==> config.mk <==
export PLATFORM = ihp-sg13g2
export DESIGN_NAME = regfile_param
export DESIGN_NICKNAME = d
export VERILOG_FILES = /design/src/rtl/regfile_param.sv
export SDC_FILE = /design/constraint.sdc
export NUM_CORES = 1
export LEC_CHECK = 0
export ABC_CLOCK_PERIOD_IN_PS = 1200
export BUFFER_PORTS_ARGS = -buffer_cell sg13g2_buf_2
export CAP_MARGIN = 5
export CORE_ASPECT_RATIO = 1.4
export CORE_UTILIZATION = 60
export CTS_CLUSTER_DIAMETER = 120
export DETAILED_ROUTE_END_ITERATION = 16
export GPL_TIMING_DRIVEN = 0
export PLACE_DENSITY = 0.83
export SKIP_LAST_GASP = 1
export SLEW_MARGIN = 20
export SYNTH_ARGS = -nofsm -noshare
export SYNTH_HDL_FRONTEND = slang
export SYNTH_SLANG_ARGS = --single-unit
==> constraint.sdc <==
create_clock -name clk -period 1.2 [get_ports clk]
set_input_delay 0.06 -clock clk [delete_from_list [all_inputs] [get_ports clk]]
set_output_delay 0.06 -clock clk [all_outputs]
set_load 0.03 [all_outputs]
==> src/rtl/regfile_param.sv <==
// Parametrised multi-port register file: registered reads, two prioritised write
// ports, optional write-first bypass, optional hardwired-zero r0 and external top register.
module regfile_param #(
    parameter int unsigned  DW      = 8,
    parameter int unsigned  DEPTH   = 8,
    parameter int unsigned  NRD     = 2,
    parameter bit           BYPASS  = 1'b1,
    parameter bit           ZERO_R0 = 1'b0,
    parameter bit           EXT_TOP = 1'b1,
    localparam int unsigned AW      = $clog2(DEPTH)
) (
    input  logic              clk,
    input  logic              rst_n,
    input  logic [NRD*AW-1:0] ra,
    output logic [NRD*DW-1:0] rd,
    input  logic              we0,
    input  logic [AW-1:0]     wa0,
    input  logic [DW-1:0]     wd0,
    input  logic              we1,
    input  logic [AW-1:0]     wa1,
    input  logic [DW-1:0]     wd1,
    input  logic [DW-1:0]     ext_in,
    output logic              wr_drop
);

    localparam logic [AW-1:0] TopAddr = AW'(DEPTH - 1);

    function automatic logic is_ro(input logic [AW-1:0] a);
        return (ZERO_R0 && (a == '0)) || (EXT_TOP && (a == TopAddr));
    endfunction

    logic collide;
    logic wr0_ok;
    logic wr1_ok;
    logic drop_d;

    always_comb begin
        collide = we0 && we1 && (wa0 == wa1);
        wr1_ok  = we1 && !is_ro(wa1);
        wr0_ok  = we0 && !is_ro(wa0) && !collide;
        // A collision drops port 0 even when port 1 itself targets a read-only register.
        drop_d  = (we0 && is_ro(wa0)) || (we1 && is_ro(wa1)) || collide;
    end

    logic [DW-1:0] mem_q [DEPTH];

    always_ff @(posedge clk) begin
        if (!rst_n) begin
            for (int unsigned i = 0; i < DEPTH; i++) begin
                mem_q[i] <= '0;
            end
        end else begin
            if (wr0_ok) mem_q[wa0] <= wd0;
            if (wr1_ok) mem_q[wa1] <= wd1;
        end
    end

    logic [NRD*DW-1:0] rd_d;

    always_comb begin
        rd_d = '0;
        for (int unsigned i = 0; i < NRD; i++) begin
            if (ZERO_R0 && (ra[i*AW +: AW] == '0)) begin
                rd_d[i*DW +: DW] = '0;
            end else if (EXT_TOP && (ra[i*AW +: AW] == TopAddr)) begin
                rd_d[i*DW +: DW] = ext_in;
            end else if (BYPASS && wr1_ok && (wa1 == ra[i*AW +: AW])) begin
                rd_d[i*DW +: DW] = wd1;
            end else if (BYPASS && wr0_ok && (wa0 == ra[i*AW +: AW])) begin
                rd_d[i*DW +: DW] = wd0;
            end else begin
                rd_d[i*DW +: DW] = mem_q[ra[i*AW +: AW]];
            end
        end
    end

    always_ff @(posedge clk) begin
        if (!rst_n) begin
            rd      <= '0;
            wr_drop <= 1'b0;
        end else begin
            rd      <= rd_d;
            wr_drop <= drop_d;
        end
    end

endmodule
==> flow_metrics.tcl, run 1 <==
set metrics [dict create \
    path_common_cell "buf_1" \
    use_metal4_pct 2.499 \
    place_congestion 0.5011 \
    failed_checks "fanout limit, setup timing" \
    antenna_found_initial 0 \
    cts_root_buf "buf_8" \
    wl_metal2_um 11500 \
    endpoint_kind "flop" \
    pre_cts_ws_ns -0.5111 \
    die_area_um2 25390 \
    peakVddDrop_mv 11.29 \
    p_comb_share_pct 11.5 \
    setup_slack_ns -0.01543 \
    clk_pin_slew_worst_paths_ns 0.03 \
    syn_to_final_growth_pct 25.97 \
    cp_slowest_stage_delay_ns 0.32 \
    die_h_um 181.7 \
    relSlewSlack_pct 84.36 \
    use_metal2_pct 34.72 \
    dr.pass1.iters 5 \
    p_int_w 0.005810 \
    critical_path_class "input pin to flop" \
    antenna_left 0 \
    yosysWarnings 1 \
    synthFlopType "dfrbpq_1" \
    whs_ns 0.01725 \
    timing.fmax_mhz 822.8 \
    final_common_cell "a21o_1" \
    worstPathArrival_ns 1.40 \
    final-seq-area_um2 3576 \
    p_sw_share_pct 18.83 \
    synth_compound_area_share_pct 22.50 \
    p_leak_nw 299.9 \
    critical-path-slowest-cell "nand2_1" \
    drive_above_1_share_pct 14.64 \
    drt_iter0_markers 442 \
    dr_total_vias 5267 \
    io_pins 57 \
    path_cells "buf_2 -> buf_1 -> buf_1 -> buf_1 -> nand2_1 -> o21ai_1 -> a21o_1" \
    yosys-mux-area-fraction_pct 10.39 \
    finalNetCount 807 \
    grt_pass1_wl_um 35240 \
    netlist_area_um2 9221 \
    wl_metal4_um 3672 \
    metal3_usage_pct 16.47 \
    num_rows 38 \
    synth_cells 574 \
    port_buffers 35 \
    synth-simple-area-share_pct 17.57 \
    first_global_vias 4877 \
    slew_viol_final 0 \
    start_kind "input pin" \
    skew_ns 0.01858 \
    wl_um 24120 \
    vias_per_cell 6.823 \
    status "finished, violations left" \
    cts.htree.levels 4 \
    grt.overflow.total 0 \
    cp_top_family "buffers and inverters" \
    hold_viol_final 0 \
    mostFrequentLayoutCells "a21o_1, o21ai_1, dfrbpq_1, tiehi, buf_2" \
    cp_num_buf_inv 4 \
    maxCapViolations 0 \
    multi_input_area_um2 4892 \
    r2r_cells 5 \
    worstHoldPathCells 3 \
    nWellTaps 0 \
    synth_comb_area_leader "compound AO/OA/AOI/OAI gates" \
    cts_buffers 17 \
    synth.avg_cell_area_um2 16.06 \
    p_sw_w 0.001348 \
    synth-seq-cells 73 \
    diodes 0 \
    worstPathRequired_ns 1.39 \
    fanout_violations 1 \
    start_util_pct 61.63 \
    finalSetupViolations 4 \
    grt_usage_pct 12.80 \
    metal3_length_um 8906 \
    seqPwrFrac_pct 48.7 \
    insertion_delay_ns 0.30 \
    die_x_um 139.8 \
    grt_busiest_layer "Metal2" \
    tightest_slew_ns 0.3923 \
    reg2reg_slack_ns 0.20 \
    cts.sinks 73 \
    clkPwrFrac_pct 39.9 \
    grt_max_degree 17 \
    cts_tree "built" \
    fin_total_pwr_w 0.007159 \
    clockBufferDepth 2 \
    synthXorXnorAreaFrac_pct 2.362 \
    wl_per_cell_um 31.24 \
    dp_hpwl_um 19210 \
    drc 0 \
    coreArea_um2 14960 \
    fillers 601 \
    hp-class "input pin to flop" \
    period_minus_slack_ns 1.215 \
    crit_path_max_fanout 8 \
    period_share_pct 101.3 \
    synth-seq-area-share_pct 38.79 \
    yosysUniqueCellTypes 32 \
    worst-path-stages 7 \
    pwr_density_cell_nw_per_um2 616.3 \
]
-- state kept, by name, summed over array words and instances, names as in the netlist --
name,count
rd,16
wr_drop,1
mem_q,56
-- per-layer routing --
layer | vias up | share of wire [%]
Metal4 | 4 | 15
Metal2 | 2415 | 48
Metal1 | 2440 | -
Metal3 | 408 | 37
Metal5 | - | 0.14
-- per-stage QoR --
stage          TNS [ns]  util, %  area [µm²]  instances
2_1_floorplan         0        -        9743        646
3_3_place_gp     -6.323    67.24       10060        681
3_5_place_dp     -28.91    69.33       10370        724
4_1_cts               0    75.81       11340        756
5_1_grt         -0.1461    77.64       11620        772
6_report       -0.03868    77.64       11620        772
-- synth_stat cells, types with 2 or more instances --
cell type,number,share of area [%]
xnor2_1,6,0.94
nand3_1,5,0.49
nor2_1,8,0.63
nand2_1,34,2.7
and4_1,2,0.31
buf_1,34,2.7
buf_8,6,1.5
a22oi_1,32,3.8
buf_2,8,0.79
nand2b_1,10,0.98
a21oi_1,4,0.39
mux2_1,36,7.1
o21ai_1,74,7.3
buf_4,2,0.31
mux4_1,8,3.3
nor2b_1,10,0.98
nor3_1,31,3.1
nand4_1,11,1.3
a221oi_1,2,0.31
xor2_1,9,1.4
and3_1,10,1.4
nor3_2,8,1.4
buf_16,2,0.98
and2_1,26,2.6
a21o_1,78,11
inv_1,34,2.0
dfrbpq_1,73,39
or3_1,4,0.55
nor4_2,4,0.94
-- layout make-up --
type / count / share of cell area (%)
repair buffers: 103 / 9.216
multi-input cells: 414 / 42.11
plain buffers: 51 / 4.952
clock inverters: 7 / 0.3280
tie cells: 73 / 4.561
inverters: 34 / 1.593
clock buffers: 17 / 6.451
flip-flops and latches: 73 / 30.79
-- power by group through the flow --
stage	sequential [W]	clock (W)	combinational [W]
floorplan	0.00353	0	0.000472
global placement	0.00351	0	0.000669
detailed placement	0.00351	0	0.000733
CTS	0.00348	0.00287	0.000764
global route	0.00349	0.00298	0.000874
finish	0.00348	0.00285	0.000821
-- logic make-up (layout without fill, tap and decap cells) --
group / Yosys count / count (layout)
buffers and inverters: 86 / 212
AO/OA/AOI/OAI: 190 / 190
XOR/XNOR: 15 / 15
other: 1 / 73
flip-flops: 73 / 73
AND/OR/NAND/NOR: 165 / 165
multiplexers: 44 / 44
-- worst paths after layout --
check | start | to
setup / recovery | ra[2] | rd[3]
hold / removal | wd1[5] | mem_q[2][5]
setup reg to reg | mem_q[4][4] | rd[4]
hold reg to reg | mem_q[3][3] | mem_q[3][3]
-- what timing repair did --
item / CTS / global route
setup endpoints to repair: 72 / 58
setup buffers: 4 / 7
hold buffers: 4 / 10
pin swaps: 5 / 6
hold endpoints to repair: 4 / 8
cloned: 0 / 0
gates resized for setup: 16 / 10
-- worst register-to-register path, stage by stage (launching register included) --
cell      delay (ns)
dfrbpq_1        0.21
nor2b_1         0.12
a21oi_1         0.07
mux4_1          0.22
mux2_1          0.12
a221oi_1        0.13
Note: power is estimated with default switching activity, not from simulation.
==> run 2: changes to the inputs <==
- HOLD_SLACK_MARGIN: unset -> 0.02
==> run 2 against run 1 <==
Against the previous run: the flow finishes with violations (fanout limit); combinational power grew 0.9%; maximum frequency increased by 3.4%; register-to-register slack barely moved; clock skew fell by 0.010 ns; setup slack better by 0.040 ns; count of clock-buffer cells in the layout is the same; routed wire length grew 2.8%; critical path type unchanged.
==> flow_metrics.tcl, run 2 (synthesis gave the netlist of run 1 again) <==
set metrics [dict create \
    timing.fmax_mhz 851.1 \
    antenna_found_initial 0 \
    largest_register_ffs 56 \
    drt_iter0_markers 499 \
    wl_per_cell_um 32.11 \
    nWellTaps 0 \
    pwr_density_cell_nw_per_um2 615.9 \
    drive_above_1_share_pct 14.64 \
    hold_viol_final 0 \
    insertion_delay_ns 0.30 \
    clk_pin_slew_worst_paths_ns 0.03 \
    maxCapViolations 0 \
    finalSetupViolations 0 \
    num_rows 38 \
    period_minus_slack_ns 1.175 \
    clockBufferDepth 2 \
    die_x_um 139.8 \
    p_leak_nw 299.3 \
    diodes 0 \
    cts.htree.levels 4 \
    pre_cts_ws_ns -0.5111 \
    dr.pass1.iters 6 \
    fanout_violations 1 \
    max_flop_register "mem_q" \
    grt_max_degree 17 \
    io_pins 57 \
    die_area_um2 25390 \
    cts_tree "built" \
    start_kind "input pin" \
    wl_um 24790 \
    grt_pass1_wl_um 35880 \
    crit_path_max_fanout 8 \
    failed_checks "fanout limit" \
    period_share_pct 97.92 \
    cts_buffers 17 \
    dr_total_vias 5380 \
    top_regs "mem_q: 56 flops, rd: 16 flops, wr_drop: 1 flops" \
    peakVddDrop_mv 11.33 \
    mostFrequentLayoutCells "a21o_1, o21ai_1, dfrbpq_1, tiehi, buf_1" \
    coreArea_um2 14960 \
    vias_per_cell 6.969 \
    place_area_um2 10370 \
    final_cell_area_um2 11620 \
    start_util_pct 61.63 \
    syn_to_final_growth_pct 26.05 \
    die_h_um 181.7 \
    place_congestion 0.5011 \
    endpoint_kind "flop" \
    status "finished, violations left" \
    critical_path_class "input pin to flop" \
    antenna_left 0 \
    first_global_vias 4941 \
    setup_slack_ns 0.02502 \
    drc 0 \
    skew_ns 0.008603 \
    whs_ns 0.02786 \
    grt.overflow.total 0 \
    cts.sinks 73 \
    port_buffers 35 \
    slew_viol_final 0 \
    cts_root_buf "buf_8" \
    hp-class "input pin to flop" \
    grt_usage_pct 13.00 \
    worstPathArrival_ns 1.35 \
    relSlewSlack_pct 84.00 \
    final_common_cell "a21o_1" \
    finalNetCount 807 \
    tightest_slew_ns 0.4011 \
    dp_hpwl_um 19210 \
    worstPathRequired_ns 1.38 \
]
## run 2: cell types whose count changed in the layout (fill, tap and decap cells not counted)
cell and delta:
buf_4 +1, nand2_1 -1, buf_2 -2, buf_1 +1, nand2_2 +1
## run 2: cell type report
| type | instances | area [µm²] |
|---|---|---|
| multi-input cells | 414 | 4895 |
| flip-flops and latches | 73 | 3576 |
| plain buffers | 52 | 580.6 |
| fillers | 601 | 3339 |
| clock inverters | 7 | 38.10 |
| inverters | 34 | 185.1 |
| repair buffers | 102 | 1069 |
| tie cells | 73 | 529.8 |
| clock buffers | 17 | 749.3 |
## run 2: timing repair
item | in CTS | in global routing
resized for setup | 16 | 13
setup endpoints to repair | 72 | 63
pin swaps | 5 | 5
hold buffers | 14 | 0
hold endpoints to repair | 14 | 0
setup buffers | 4 | 6
## run 2: metrics by stage
| stage | setup TNS (ns) | cells | total power [W] | util, % |
|---|---|---|---|---|
| final | 0 | 772 | 0.007159 | 77.69 |
| after global routing | -0.004076 | 772 | 0.007345 | 77.69 |
| after detailed placement | -28.91 | 724 | 0.004244 | 69.33 |
| after CTS | 0 | 766 | 0.007131 | 76.90 |
| after global placement | -6.323 | 681 | 0.004175 | 67.24 |
| after floorplan | 0 | 646 | 0.004003 | - |
## run 2: where the power goes
group	switching (W)	total, W	internal, W
sequential	0.0000430	0.00349	0.00344
combinational	0.000470	0.000828	0.000358
clock	0.000836	0.00285	0.00201
## run 2: path summary, 6_finish.rpt
| path | end | slack, ns | depth (start not counted) | start |
|---|---|---|---|---|
| setup reg to reg | rd[4] | 0.19 | 5 | mem_q[4][4] |
| setup / recovery | mem_q[0][4] | 0.03 | 10 | wa0[0] |
| hold reg to reg | mem_q[3][3] | 0.33 | 1 | mem_q[3][3] |
| hold / removal | mem_q[2][5] | 0.03 | 3 | wd1[5] |
## run 2: worst max-delay path, cell delays in order
cell	delay, ns
buf_8	0.06
buf_2	0.13
xnor2_1	0.13
and4_1	0.12
buf_8	0.09
nor3_2	0.18
buf_1	0.28
nor3_2	0.09
buf_8	0.10
a21o_1	0.12
## run 2: layer usage
| metal | GRT usage, % | wire, µm |
|---|---|---|
| Metal5 | 0 | 106 |
| Metal4 | 3.060 | 3730 |
| Metal3 | 16.69 | 9116 |
| Metal2 | 34.77 | 11840 |
